--- src/rtl/fwd_pkg.sv ---
// Shared types and constants for the forwarding/hazard controller.
package fwd_pkg;

  localparam int REG_AW_DEF = 5;

  localparam logic [1:0] FWD_RF  = 2'b00;
  localparam logic [1:0] FWD_EX  = 2'b01;
  localparam logic [1:0] FWD_MEM = 2'b10;
  localparam logic [1:0] FWD_WB  = 2'b11;

  typedef struct packed {
    logic [REG_AW_DEF-1:0] rd;
    logic                  regwrite;
    logic                  is_load;
  } stage_tag_t;

  // x0 never matches: it is hard-wired to zero and never needs forwarding.
  function automatic logic src_match(input logic [REG_AW_DEF-1:0] rs,
                                     input logic                  use_rs,
                                     input logic [REG_AW_DEF-1:0] rd);
    return use_rs && (rs != '0) && (rs == rd);
  endfunction

endpackage

--- src/rtl/fwd_sel.sv ---
// Per-operand forwarding select: nearest producing stage wins.
module fwd_sel
  import fwd_pkg::*;
(
  input  logic [REG_AW_DEF-1:0] rs_i,
  input  logic                  use_i,
  input  stage_tag_t            ex_i,
  input  stage_tag_t            mem_i,
  input  stage_tag_t            wb_i,
  output logic [1:0]            sel_o
);

  always_comb begin
    sel_o = FWD_RF;
    if (ex_i.regwrite && src_match(rs_i, use_i, ex_i.rd)) begin
      sel_o = FWD_EX;
    end else if (mem_i.regwrite && src_match(rs_i, use_i, mem_i.rd)) begin
      sel_o = FWD_MEM;
    end else if (wb_i.regwrite && src_match(rs_i, use_i, wb_i.rd)) begin
      sel_o = FWD_WB;
    end
  end

endmodule

--- src/rtl/fwd_hazard_ctrl.sv ---
// Forwarding and hazard controller: EX/MEM/WB tag pipeline, load-use and
// CGRA scoreboard stalls, and a stall performance counter.
module fwd_hazard_ctrl
  import fwd_pkg::*;
#(
  parameter int REG_AW = REG_AW_DEF,
  parameter int CNT_W  = 32
) (
  input  logic              clk_i,
  input  logic              rst_n_i,
  input  logic              id_valid_i,
  input  logic [REG_AW-1:0] id_rs1_i,
  input  logic [REG_AW-1:0] id_rs2_i,
  input  logic              id_use_rs1_i,
  input  logic              id_use_rs2_i,
  input  logic [REG_AW-1:0] id_rd_i,
  input  logic              id_regwrite_i,
  input  logic              id_is_load_i,
  input  logic              id_is_cgra_i,
  input  logic              cgra_done_i,
  input  logic              flush_i,
  output logic [1:0]        fwd_a_o,
  output logic [1:0]        fwd_b_o,
  output logic              stall_o,
  output logic              cgra_busy_o,
  output logic [CNT_W-1:0]  stall_cnt_o
);

  stage_tag_t ex_q, mem_q, wb_q, ex_d;
  logic              cgra_busy_q, cgra_busy_d;
  logic [REG_AW-1:0] cgra_rd_q, cgra_rd_d;
  logic [CNT_W-1:0]  stall_cnt_q, stall_cnt_d;
  logic              load_use, cgra_hazard, issue;

  fwd_sel u_sel_a (
    .rs_i (id_rs1_i), .use_i (id_use_rs1_i),
    .ex_i (ex_q), .mem_i (mem_q), .wb_i (wb_q), .sel_o (fwd_a_o)
  );

  fwd_sel u_sel_b (
    .rs_i (id_rs2_i), .use_i (id_use_rs2_i),
    .ex_i (ex_q), .mem_i (mem_q), .wb_i (wb_q), .sel_o (fwd_b_o)
  );

  always_comb begin
    load_use = ex_q.is_load && ex_q.regwrite &&
               (src_match(id_rs1_i, id_use_rs1_i, ex_q.rd) ||
                src_match(id_rs2_i, id_use_rs2_i, ex_q.rd));
    // Only one CGRA op may be outstanding, so a second issue waits too.
    cgra_hazard = cgra_busy_q &&
                  (src_match(id_rs1_i, id_use_rs1_i, cgra_rd_q) ||
                   src_match(id_rs2_i, id_use_rs2_i, cgra_rd_q) ||
                   id_is_cgra_i);
    stall_o = id_valid_i && !flush_i && (load_use || cgra_hazard);
    issue   = id_valid_i && !stall_o && !flush_i;
  end

  always_comb begin
    ex_d        = '0;
    cgra_busy_d = cgra_busy_q;
    cgra_rd_d   = cgra_rd_q;
    stall_cnt_d = stall_cnt_q + CNT_W'(stall_o);
    if (issue) begin
      // A CGRA result bypasses the pipeline tags; the scoreboard tracks it.
      ex_d.rd       = id_rd_i;
      ex_d.regwrite = id_regwrite_i && !id_is_cgra_i;
      ex_d.is_load  = id_is_load_i && !id_is_cgra_i;
    end
    if (issue && id_is_cgra_i) begin
      cgra_busy_d = 1'b1;
      cgra_rd_d   = id_rd_i;
    end else if (cgra_done_i && cgra_busy_q) begin
      cgra_busy_d = 1'b0;
    end
  end

  always_ff @(posedge clk_i) begin
    if (!rst_n_i) begin
      ex_q        <= '0;
      mem_q       <= '0;
      wb_q        <= '0;
      cgra_busy_q <= 1'b0;
      cgra_rd_q   <= '0;
      stall_cnt_q <= '0;
    end else begin
      ex_q        <= ex_d;
      mem_q       <= ex_q;
      wb_q        <= mem_q;
      cgra_busy_q <= cgra_busy_d;
      cgra_rd_q   <= cgra_rd_d;
      stall_cnt_q <= stall_cnt_d;
    end
  end

  assign cgra_busy_o = cgra_busy_q;
  assign stall_cnt_o = stall_cnt_q;

endmodule
--- config.mk ---
export PLATFORM = ihp-sg13g2
export DESIGN_NAME = fwd_hazard_ctrl
export DESIGN_NICKNAME = d
export VERILOG_FILES = /design/src/rtl/fwd_pkg.sv /design/src/rtl/fwd_sel.sv /design/src/rtl/fwd_hazard_ctrl.sv
export SDC_FILE = /design/constraint.sdc
export NUM_CORES = 1
export LEC_CHECK = 0
export BUFFER_PORTS_ARGS = -buffer_cell sg13g2_buf_2
export CAP_MARGIN = 20
export CORE_UTILIZATION = 50
export DETAILED_ROUTE_END_ITERATION = 8
export GPL_ROUTABILITY_DRIVEN = 1
export GPL_TIMING_DRIVEN = 0
export MAX_ROUTING_LAYER = Metal4
export PLACE_DENSITY = 0.82
export SYNTH_ARGS = -nofsm -noshare
export SYNTH_HDL_FRONTEND = slang
export SYNTH_SLANG_ARGS = --single-unit
--- constraint.sdc ---
create_clock -name clk_i -period 1.6 [get_ports clk_i]
set_clock_uncertainty 0.1 [all_clocks]
set_input_delay 0.16 -clock clk_i [delete_from_list [all_inputs] [get_ports clk_i]]
set_output_delay 0.16 -clock clk_i [all_outputs]
set_load 0.02 [all_outputs]
After elaboration in Yosys (flattened, before gate mapping)
Index checks and enable logic that the tools add are counted.
Word-level totals
  register bits: 57
  input bits: 25
  output and inout bits: 38
  logic and storage cells: 65
Cells by class
  eq/ne operators: 8
  mux-type cells: 8
  reductions and logical operators: 38
  add/subtract/negate cells: 1
Operators with widths (count)
  5-bit == test: 8
  32-bit by 1-bit adder with 32-bit output: 1
  1-bit logical AND: 27
  2-bit 2-to-1 mux: 6
  5-bit nonzero test: 2
  1-bit logical OR: 4
  1-bit zero test: 3
  1-bit 2-to-1 mux: 2
  2-bit AND reduction: 1
  2-bit nonzero test: 1

Longest topological paths before layout
Gate-level depths: netlist (run 1).
  depth after elaboration: 13
  gate-level depth with buffers: 9
  mapped depth without buffers: 6

By module
Synthesis (run 1) repeated with hierarchy kept, for this count alone.
Second synthesis, totals
  cell total of the unflattened synthesis: 408
  area total of the unflattened synthesis: 6849.3 um2
By module, submodules not included
  fwd_hazard_ctrl: times used 1, seq. area each 2890.3 um2, area an instance 6029.3 um2, cells an instance 350
  fwd_sel: times used 2, seq. area each 0.0 um2, area an instance 410.0 um2, cells an instance 29

Worst setup path before layout (run 1)
OpenSTA, ideal clock, no wires.
  kind: register to register
  start point: reg stall_cnt_q[4], in the netlist stall_cnt_o[4]
  end point: reg stall_cnt_q[31], in the netlist stall_cnt_o[31]
  period minus slack after synthesis: 1573 ps
  path buffers: 3
  stages on the path, launching flop included: 10
  setup time: 122 ps
  data required time: 1378 ps
  path slack: 27 ps
  arrival time: 1351 ps
  path through: dfrbpq_1 -> buf_4 -> and4_1 -> and3_1 -> buf_4 -> nand3_1 -> or4_1 -> buf_8 -> a21oi_2 -> mux2_1
Between the ends
  word-level cells in the longest chain between the ends: 1
RTL lines
  from (decl): line fwd_hazard_ctrl.sv:32  | logic [CNT_W-1:0] stall_cnt_q, stall_cnt_d;
  from (signal assigned): line fwd_hazard_ctrl.sv:91  | stall_cnt_q <= stall_cnt_d;
  32-bit by 1-bit adder with 32-bit output: line fwd_hazard_ctrl.sv:62  | stall_cnt_d = stall_cnt_q + CNT_W'(stall_o);
Every way passes these cells.
A chain may end at the register's enable or synchronous reset.

Final worst setup path (run 1)
  start point: reg ex_q[4] in the netlist's numbering
  end point: out stall_o
Between the ends
  word-level cells in the longest chain between the ends: 6
  elaborated cells between the ends (all ways): 8
  those cells by class: eq/ne: 2; reduce/logical: 6
RTL lines
  from (decl): line fwd_hazard_ctrl.sv:29  | stage_tag_t ex_q, mem_q, wb_q, ex_d;
  from (signal assigned): line fwd_hazard_ctrl.sv:79  | ex_q <= '0;
  from (signal assigned): line fwd_hazard_ctrl.sv:86  | ex_q <= ex_d;
  5-bit == test: line fwd_pkg.sv:21  | return use_rs && (rs != '0) && (rs == rd);
  1-bit logical AND: line fwd_pkg.sv:21
  1-bit logical OR *: line fwd_hazard_ctrl.sv:47  | (src_match(id_rs1_i, id_use_rs1_i, ex_q.rd) ||
  1-bit logical AND *: line fwd_hazard_ctrl.sv:46  | load_use = ex_q.is_load && ex_q.regwrite &&
  1-bit logical OR *: line fwd_hazard_ctrl.sv:54  | stall_o = id_valid_i && !flush_i && (load_use || cgra_hazard);
  1-bit logical AND *: line fwd_hazard_ctrl.sv:54
  to (decl): line fwd_hazard_ctrl.sv:24  | output logic stall_o,
Every way passes the cells marked *; elsewhere a longest branch is shown, timed or not.

==> results of run 1 <==
==> layout make-up <==
type	count	area share [%]
Multi-Input combinational cell	288	38.6
Clock inverter	7	0.430
Inverter	14	0.861
Sequential cell	57	31.7
Clock buffer	17	4.43
Timing Repair Buffer	99	12.4
Tie cell	57	4.67
Buffer	33	7.01
==> registers in the layout, indices dropped and copies added (netlist names) <==
| name | cells |
|---|---|
| wb_q | 6 |
| cgra_busy_o | 1 |
| stall_cnt_o | 32 |
| mem_q | 6 |
| ex_q | 7 |
| cgra_rd_q | 5 |
==> critical path: stages (launching register included) <==
cell,delay [ns]
dfrbpq_1,0.20
xor2_1,0.12
nor4_2,0.18
a22oi_1,0.16
buf_1,0.10
nand3b_1,0.10
buf_2,0.11
nand2_2,0.05
buf_8,0.08
==> metal layers <==
layer   global-route usage (%)  vias up  part of all wire (%)
Metal5                       -        -                     0
Metal4                   0.432        0                   4.6
Metal3                    12.2      106                    40
Metal2                    22.1     1403                    56
Metal1                       -     1674                     -
==> how the worst min path moves through the flow <==
stage	slack, ns	to	start
6_report	0.12	ex_q[4]$_SDFF_PN0_	flush_i
5_1_grt	0.12	ex_q[4]$_SDFF_PN0_	flush_i
4_1_cts	0.10	ex_q[4]$_SDFF_PN0_	flush_i
3_5_place_dp	0.18	mem_q[1]$_SDFF_PN0_	ex_q[1]$_SDFF_PN0_
3_3_place_gp	0.18	wb_q[1]$_SDFF_PN0_	mem_q[1]$_SDFF_PN0_
2_1_floorplan	0.15	ex_q[2]$_SDFF_PN0_	id_rd_i[0]
==> cells by family (layout without fill, tap and decap cells) <==
| kind of cell | count (synthesis) | after routing |
|---|---|---|
| DFF | 57 | 57 |
| and+or+nand+nor | 165 | 165 |
| muxes | 34 | 34 |
| buffers and inverters | 47 | 170 |
| AOI/OAI and AO/OA | 52 | 52 |
| xor gates and xnor gates | 37 | 37 |
| other | 1 | 57 |
==> repair_timing <==
| action | in CTS | in global routing |
|---|---|---|
| pin swaps | 6 | 33 |
| gates cloned | 0 | 0 |
| endpoints found under the hold margin | 10 | 0 |
| hold buffers | 9 | 0 |
| setup endpoints to repair | 25 | 41 |
| gates resized for setup | 17 | 23 |
| setup buffers | 17 | 12 |
==> power by group <==
part           internal [mW]  total, mW  switching, mW
registers               1.95       1.95        0.00891
clock network          0.765       1.20          0.431
logic                 0.0988      0.207          0.108
total                   2.81       3.36          0.548
==> metrics by stage <==
stage / cells / setup TNS (ns)
after floorplan: 449 / 0
after global placement: 501 / -0.00996
after detailed placement: 514 / -3.72
after CTS: 564 / -0.368
after global routing: 572 / -3.35
final: 572 / -0.521
==> cells in the mapped netlist <==
cell type      number
or4_1               1
a21oi_2            24
nor3_2              2
xor2_1             31
nor3_1              2
or2_1               2
buf_16              4
buf_2               6
and4_1              6
buf_4               5
inv_1              14
nor2b_1             1
nor4_2              4
nor2_1             31
a21o_1              6
and2_1             51
a22oi_1             1
and3_1              7
buf_8               9
a21oi_1            13
tiehi               1
mux2_1             34
dfrbpq_1           57
buf_1               5
xnor2_1             6
nand3b_1            3
nand4_1            11
nand2_1            22
a221oi_1            3
o21ai_1             5
nand3_1            14
nor4_1              5
dlygate4sd2_1       4
or2_2               1
nand2b_1            2
==> flow_summary_export.csv, run 1 <==
group,metric,value,unit
status,outcome,"finished with violations",
status,violations,"max-fanout violations, negative setup slack",
worst_setup_path,endpoint_kind,"output port",
detailed_routing,dr.pass1.iters,4,
worst_setup_path,startpoint,"ex_q[4]$_SDFF_PN0_",
yosys,muxShareOfSynthArea,8.99,%
sta,fin_ws,-0.0880,ns
pwr,powerDensity,379,nW/um^2
min_path,hold_path.class,"input port to flip-flop",
layout,final_cell_mix,"buf_2, tiehi, and2_1, dfrbpq_1, mux2_1",
layout,n_antenna_cell,0,
die,die_height,152,um
grt,grt_pass1_wl,21.9,mm
layout,areaGrowthSynthToFinish,29.1,%
layout,multiInputGateArea,3410,um^2
yosys,syn_area_per_cell,17.5,um^2
worst_setup_path,arrival,1.43,ns
detailed_routing,wire_per_inst,24.5,um
min_path,hold_depth,5,
layout,finalInstanceArea,8850,um^2
grt,grt_antenna_before_repair,0,
layout,num-fill-cells,623,
yosys,yosysWarnings,1,
yosys,synth_compound_area_share,9.36,%
worst_setup_path,worst-r2r-setup-slack,-0.07,ns
sta,setup_viol,14,
pwr,p_leak,340,nW
sta,relSlewSlack,90.7,%
clock_tree,cts.clk_slew.worst_paths,0.03,ns
detailed_routing,drc,0,
worst_setup_path,reg2reg_depth,9,
sta,drv_slew,0,
detailed_routing,drt_iter0_drc,192,
worst_setup_path,crit_fanout,3,
die,core_area,13200,um^2
clock_tree,root_buffer,"buf_4",
detailed_routing,wl_metal4,640,um
flow_run,drv_cap,0,
detailed_routing,wl_metal2,7.78,mm
placed_design,post-dp-hpwl,10.2,mm
sta,hold_slack,0.124,ns
yosys,synth-simple-area-share,22.9,%
sta,rsz0062_at_grt,"true",
clock_tree,cts_buffers,17,
pwr,vdd_ir_drop_max,9570,uV
yosys,synth-xor-area-share,7.83,%
yosys,syn_area,6860,um^2
placed_design,post_dp_cell_area,7830,um^2
layout,finish.utilization,66.9,%
die,num_rows,30,
die,pin_count,63,
die,initial_core_util,51.9,%
worst_setup_path,rr_startpoint,"ex_q[4]$_SDFF_PN0_",
worst_setup_path,path_class,"flip-flop to output port",
die,fp.dieW,152,um
worst_setup_path,cp-start-kind,"flip-flop",
sta,layout_min_cycle_time,1.69,ns
die,die_area,23100,um^2
layout,final-seq-area,2800,um^2
worst_setup_path,endpoint,"stall_o",
sta,finalCritPeriodShare,106,%
yosys,synth_comb_area_leader,"simple AND/OR/NAND/NOR gates",
placed_design,place_ws,-0.271,ns
yosys,synth.top_cell.area_share,40.7,%
yosys,yosys-top-cells-area,"dfrbpq_1, mux2_1, and2_1",
yosys,syn_inst,393,
yosys,synthDistinctLibCells,35,
sta,hold_viol,0,
grt,grt-ovfl-total,0,
grt,grt.total_usage,11.6,%
clock_tree,insertion_delay,0.33,ns
clock_tree,cts_tree,"built",
die,n_tap_cell,0,
yosys,synth_top_area_cell,"dfrbpq_1",
layout,layout-drive-gt1-share,25.9,%
detailed_routing,viasPerCell,5.56,
placed_design,port_buffers,52,
clock_tree,cts_max_level,4,
sta,drv_fanout,1,
detailed_routing,num_vias,3183,
detailed_routing,drt_wl_total,14.0,mm
sta,worstMarginPinSlew,0.233,ns
sta,max_clock_freq,0.592,GHz
layout,final_nets,592,
yosys,ys_ff_latch,57,
placed_design,place.gp.congestion,0.653,
clock_tree,cts_buffer_depth,2,
grt,grt_max_degree,17,
grt,grt_pass1_vias,3266,
worst_setup_path,rr_endpoint,"stall_cnt_o[31]$_SDFF_PN0_",
detailed_routing,ant_nets,0,
clock_tree,cts_sinks,57,
yosys,yosysSeqAreaShare,40.7,%
pwr,p_total,3.36,mW
worst_setup_path,cp.required,1.34,ns
detailed_routing,dr_wl_metal3,5.59,mm
Note: power is estimated with default switching activity, not from simulation.
==> run 2: changes to the inputs <==
- CORE_ASPECT_RATIO: not set -> 1.1
==> run 2 against run 1 <==
  * Clock power barely moved
  * Worst setup slack gained 0.032 ns
  * Count of clock-buffer cells in the layout did not move
  * Cell count rose by 1.0%
  * Core utilization is 0.60 points lower
  * Fmax increased by 1.9%
  * Via count is 2.2% higher
  * Critical path type is now flip-flop to flip-flop
  * Critical path depth rose by 3
  * Global-route usage is essentially flat
  * The flow still finishes with violations (max-fanout violations, negative setup slack)
  * Hold slack got worse by 0.014 ns
  * Non-clock buffer count is 6 higher
  * Wire length fell by 2.5%
==> flow_summary_export.csv, run 2 (synthesized netlist as in run 1, its figures left out) <==
group,metric,value,unit
status,outcome,"finished with violations",
status,violations,"max-fanout violations, negative setup slack",
detailed_routing,drt_wl_total,13.7,mm
worst_setup_path,crit_fanout,8,
die,die_height,158,um
grt,grt_pass1_wl,21.3,mm
worst_setup_path,path_class,"flip-flop to flip-flop",
detailed_routing,drt_iter0_drc,227,
min_path,hold_depth,4,
sta,max_clock_freq,0.604,GHz
worst_setup_path,rr_startpoint,"ex_q[6]$_SDFF_PN0_",
die,die_area,23100,um^2
sta,rsz0062_at_grt,"true",
sta,drv_fanout,1,
detailed_routing,num_vias,3252,
layout,finalInstanceArea,8940,um^2
grt,grt_pass1_vias,3302,
pwr,vdd_ir_drop_max,6570,uV
min_path,hold_path.class,"input port to flip-flop",
worst_setup_path,startpoint,"ex_q[6]$_SDFF_PN0_",
die,pin_count,63,
worst_setup_path,reg2reg_depth,11,
grt,grt_max_degree,17,
layout,layout-drive-gt1-share,29.1,%
sta,relSlewSlack,91.0,%
detailed_routing,ant_nets,0,
clock_tree,cts_max_level,4,
layout,n_antenna_cell,0,
die,num_rows,32,
worst_setup_path,endpoint_kind,"flip-flop",
layout,largest_reg_flops,32,
sta,layout_min_cycle_time,1.66,ns
placed_design,port_buffers,52,
layout,final_common_cell,"buf_2",
die,n_tap_cell,0,
detailed_routing,dr_wl_metal3,5.50,mm
sta,finalCritPeriodShare,104,%
clock_tree,cts_sinks,57,
sta,setup_viol,19,
die,initial_core_util,50.9,%
placed_design,place.gp.congestion,0.625,
layout,areaGrowthSynthToFinish,30.3,%
detailed_routing,wl_metal2,7.47,mm
sta,fin_ws,-0.0561,ns
clock_tree,root_buffer,"buf_4",
clock_tree,cts_buffers,17,
worst_setup_path,endpoint,"stall_cnt_o[12]$_SDFF_PN0_",
grt,grt-ovfl-total,0,
clock_tree,cts_buffer_depth,2,
layout,final_nets,598,
clock_tree,cts_tree,"built",
flow_run,drv_cap,0,
placed_design,post_dp_cell_area,7830,um^2
clock_tree,cts.clk_slew.worst_paths,0.03,ns
die,fp.dieW,147,um
grt,grt.total_usage,11.6,%
pwr,p_leak,358,nW
worst_setup_path,arrival,1.77,ns
worst_setup_path,cp-start-kind,"flip-flop",
sta,worstMarginPinSlew,0.225,ns
detailed_routing,wire_per_inst,23.6,um
sta,hold_viol,0,
detailed_routing,viasPerCell,5.63,
worst_setup_path,rr_endpoint,"stall_cnt_o[12]$_SDFF_PN0_",
grt,grt_antenna_before_repair,0,
detailed_routing,dr.pass1.iters,5,
detailed_routing,wl_metal4,688,um
die,core_area,13500,um^2
sta,hold_slack,0.110,ns
layout,final_cell_mix,"buf_2, tiehi, and2_1",
pwr,powerDensity,375,nW/um^2
placed_design,post-dp-hpwl,10.0,mm
worst_setup_path,cp.required,1.71,ns
worst_setup_path,worst-r2r-setup-slack,-0.06,ns
clock_tree,insertion_delay,0.34,ns
detailed_routing,drc,0,
sta,drv_slew,0,
==> run 2: cell types whose count changed in the layout (fill, tap and decap cells not counted), moves of 2 or more <==
cell      delta
buf_8        +2
a21oi_2      +2
buf_4        -3
buf_1        +4
buf_2        +3
dfrbpq_1    -13
a21oi_1      -2
dfrbpq_2    +13
a21o_1       -2
a21o_2       +2
==> run 2: worst min-delay path by stage <==
| stage | from | end | slack (ns) |
|---|---|---|---|
| 2_1_floorplan | id_rd_i[0] | ex_q[2]$_SDFF_PN0_ | 0.15 |
| 3_3_place_gp | mem_q[1]$_SDFF_PN0_ | wb_q[1]$_SDFF_PN0_ | 0.17 |
| 3_5_place_dp | mem_q[1]$_SDFF_PN0_ | wb_q[1]$_SDFF_PN0_ | 0.18 |
| 4_1_cts | rst_n_i | stall_cnt_o[1]$_SDFF_PN0_ | 0.1 |
| 5_1_grt | rst_n_i | stall_cnt_o[2]$_SDFF_PN0_ | 0.11 |
| 6_report | rst_n_i | stall_cnt_o[1]$_SDFF_PN0_ | 0.11 |
==> run 2: final cells by class <==
class,count,area [um^2]
Clock buffer,17,392
Buffer,29,575
Tie cell,57,414
Clock inverter,7,38.1
Multi-Input combinational cell,288,3440
Sequential cell,57,2830
Fill cell,611,4530
Inverter,14,76.2
Timing Repair Buffer,109,1170
==> run 2: power by group <==
| part | internal [mW] | total (mW) | switching, mW |
|---|---|---|---|
| combinational | 0.0979 | 0.205 | 0.107 |
| clock | 0.765 | 1.19 | 0.422 |
| sequential | 1.95 | 1.96 | 0.00890 |
==> run 2: what timing repair did <==
item,CTS,global route
hold buffers,9,0
gates resized for setup,20,44
setup buffers,13,26
pin swaps,8,35
setup endpoints to repair,24,38
endpoints found under the hold margin,13,0
==> run 2: critical path: stages (launching register included) <==
cell	delay (ns)
dfrbpq_2	0.19
buf_1	0.08
xor2_1	0.10
a221oi_1	0.14
a22oi_1	0.17
buf_1	0.10
nand3b_1	0.13
buf_8	0.12
buf_16	0.08
buf_16	0.08
a21oi_2	0.07
mux2_1	0.17
==> run 2: metrics by stage <==
| step | instances | setup slack [ns] | util [%] | power, mW | setup TNS (ns) |
|---|---|---|---|---|---|
| 6_report | 578 | -0.0561 | 66.3 | 3.35 | -0.678 |
| 5_1_grt | 578 | -0.135 | 66.3 | 3.46 | -3.04 |
| 4_1_cts | 559 | -0.0121 | 63.8 | 3.36 | -0.0191 |
| 3_5_place_dp | 514 | -0.213 | 58.1 | 2.15 | -2.92 |
| 3_3_place_gp | 501 | -0.0133 | 57.4 | 2.13 | -0.0133 |
| 2_1_floorplan | 449 | 0.0268 | - | 2.10 | 0 |
==> run 2: layer usage <==
metal | GRT usage (%) | vias to the layer above | part of all wire [%]
Metal1 | - | 1681 | -
Metal2 | 22.4 | 1442 | 55
Metal3 | 11.9 | 129 | 40
Metal4 | 0.534 | 0 | 5.0
Metal5 | - | - | 0
==> run 3: changes to the inputs <==
- clock period: 1.6 -> 2 ns (I/O delays scaled with it)
==> run 3 against run 2 <==
  * The flow finishes with violations (max-fanout violations)
  * Global-route usage fell by 0.40 points
  * Core utilization fell by 3.8 points
  * Sequential cell count did not move
  * Wire length fell by 6.9%
  * Largest power group unchanged
==> flow_summary_export.csv, run 3 (synthesized netlist as in run 1, its figures left out) <==
group,metric,value,unit
detailed_routing,wl_metal4,475,um
sta,finalCritPeriodShare,91.4,%
layout,largest_reg_flops,32,
die,fp.dieW,147,um
detailed_routing,drt_wl_total,12.7,mm
layout,num-fill-cells,680,
worst_setup_path,cpPeakStageDelay,0.21,ns
layout,layout-drive-gt1-share,22.6,%
clock_tree,cts_buffer_depth,2,
layout,areaGrowthSynthToFinish,22.8,%
sta,fin_ws,0.172,ns
placed_design,post-dp-hpwl,10.0,mm
worst_setup_path,crit_fanout,8,
worst_setup_path,critPathSlowestCell,"dfrbpq_1",
detailed_routing,num_vias,3058,
die,num_rows,32,
clock_tree,cts_resized,0,
grt,grt_pass1_vias,3228,
grt,grt_pass1_wl,20.7,mm
grt,grt_max_degree,17,
sta,drv_fanout,1,
layout,final_cell_mix,"buf_2, dfrbpq_1, tiehi",
clock_tree,post-cts-setup-buffers,0,
die,die_area,23100,um^2
sta,max_clock_freq,0.547,GHz
min_path,hold_path.class,"input port to flip-flop",
detailed_routing,wl_metal2,6.95,mm
die,initial_core_util,50.9,%
die,die_height,158,um
clock_tree,cts_max_level,4,
detailed_routing,ant_nets,0,
worst_setup_path,path_class,"flip-flop to flip-flop",
die,pin_count,63,
clock_tree,insertion_delay,0.34,ns
detailed_routing,drc,0,
layout,n_antenna_cell,0,
worst_setup_path,cp-start-kind,"flip-flop",
detailed_routing,dr_wl_metal3,5.29,mm
worst_setup_path,path_cells,"xor2_1, nor4_2, a22oi_1, nand3b_1, buf_8, buf_16, buf_1, a21oi_2, mux2_1",
pwr,p_leak,373,nW
worst_setup_path,worst-r2r-setup-slack,0.17,ns
pwr,p_total,2.67,mW
sta,setup_viol,0,
detailed_routing,viasPerCell,5.58,
flow_run,drv_cap,0,
clock_tree,cts.clk_slew.worst_paths,0.03,ns
clock_tree,cts_tree,"built",
clock_tree,cts_buffers,17,
worst_setup_path,cp.required,2.11,ns
sta,layout_min_cycle_time,1.83,ns
die,n_tap_cell,0,
sta,hold_viol,0,
sta,hold_slack,0.147,ns
placed_design,place_ws,0.147,ns
pwr,vdd_ir_drop_max,5530,uV
pwr,powerDensity,317,nW/um^2
placed_design,port_buffers,52,
sta,worstMarginPinSlew,0.268,ns
grt,grt-ovfl-total,0,
placed_design,post_dp_cell_area,7830,um^2
detailed_routing,dr.pass1.iters,4,
detailed_routing,drt_iter0_drc,209,
layout,final_nets,568,
grt,grt_antenna_before_repair,0,
clock_tree,root_buffer,"buf_4",
placed_design,place.gp.congestion,0.625,
status,outcome,"finished with violations",
layout,final_common_cell,"buf_2",
sta,rsz0062_at_grt,"false",
sta,fin_tns_setup,0,ns
die,core_area,13500,um^2
status,violations,"max-fanout violations",
sta,drv_slew,0,
clock_tree,cts_sinks,57,
worst_setup_path,arrival,1.94,ns
layout,finalInstanceArea,8420,um^2
detailed_routing,wire_per_inst,23.2,um
worst_setup_path,endpoint_kind,"flip-flop",
grt,grt.total_usage,11.2,%
sta,relSlewSlack,89.3,%
run 3: routing by layer:
| metal | track usage (%) | part of all wire (%) | vias to the layer above |
|---|---|---|---|
| Metal5 | - | 0 | - |
| Metal4 | 0.144 | 3.7 | 0 |
| Metal3 | 11.7 | 42 | 85 |
| Metal2 | 21.6 | 55 | 1353 |
| Metal1 | - | - | 1620 |
run 3: report_power, final:
part	switching, mW	internal [mW]
Combinational	0.0790	0.0746
Sequential	0.00723	1.55
Clock	0.339	0.612
Total	0.426	2.24
run 3: repair_timing:
item                                   CTS  global route
hold buffers                            10             0
endpoints found under the hold margin    8             0
setup endpoints to repair                0             0
run 3: final cells by class:
| type | count | area [um^2] | area share (%) |
|---|---|---|---|
| Buffer | 33 | 615 | 7.30 |
| Tie cell | 57 | 414 | 4.91 |
| Sequential cell | 57 | 2790 | 33.1 |
| Inverter | 14 | 76.2 | 0.905 |
| Clock inverter | 7 | 38.1 | 0.452 |
| Timing Repair Buffer | 75 | 729 | 8.66 |
| Multi-Input combinational cell | 288 | 3370 | 40.0 |
| Clock buffer | 17 | 392 | 4.65 |
run 3: metrics by stage:
| step | cells | utilization (%) |
|---|---|---|
| after global placement | 501 | 57.4 |
| after floorplan | 449 | - |
| after global routing | 548 | 62.5 |
| after CTS | 548 | 62.5 |
| final | 548 | 62.5 |
| after detailed placement | 514 | 58.1 |
run 3: worst paths after layout:
check / start / to / depth (start not counted)
worst max-delay path: ex_q[2]$_SDFF_PN0_ / stall_cnt_o[12]$_SDFF_PN0_ / 9
worst min-delay path: rst_n_i / stall_cnt_o[1]$_SDFF_PN0_ / 4
worst max register to register: ex_q[2]$_SDFF_PN0_ / stall_cnt_o[12]$_SDFF_PN0_ / 9
worst min register to register: mem_q[1]$_SDFF_PN0_ / wb_q[1]$_SDFF_PN0_ / 1
run 3: critical path, delay by kind of cell, from the launching register on:
family,cells,cell delay [ns]
AND/OR/NAND/NOR,2,0.38
flip-flops,1,0.21
buffers and inverters,3,0.39
multiplexers,1,0.18
AO/OA/AOI/OAI,2,0.33
XOR/XNOR,1,0.12
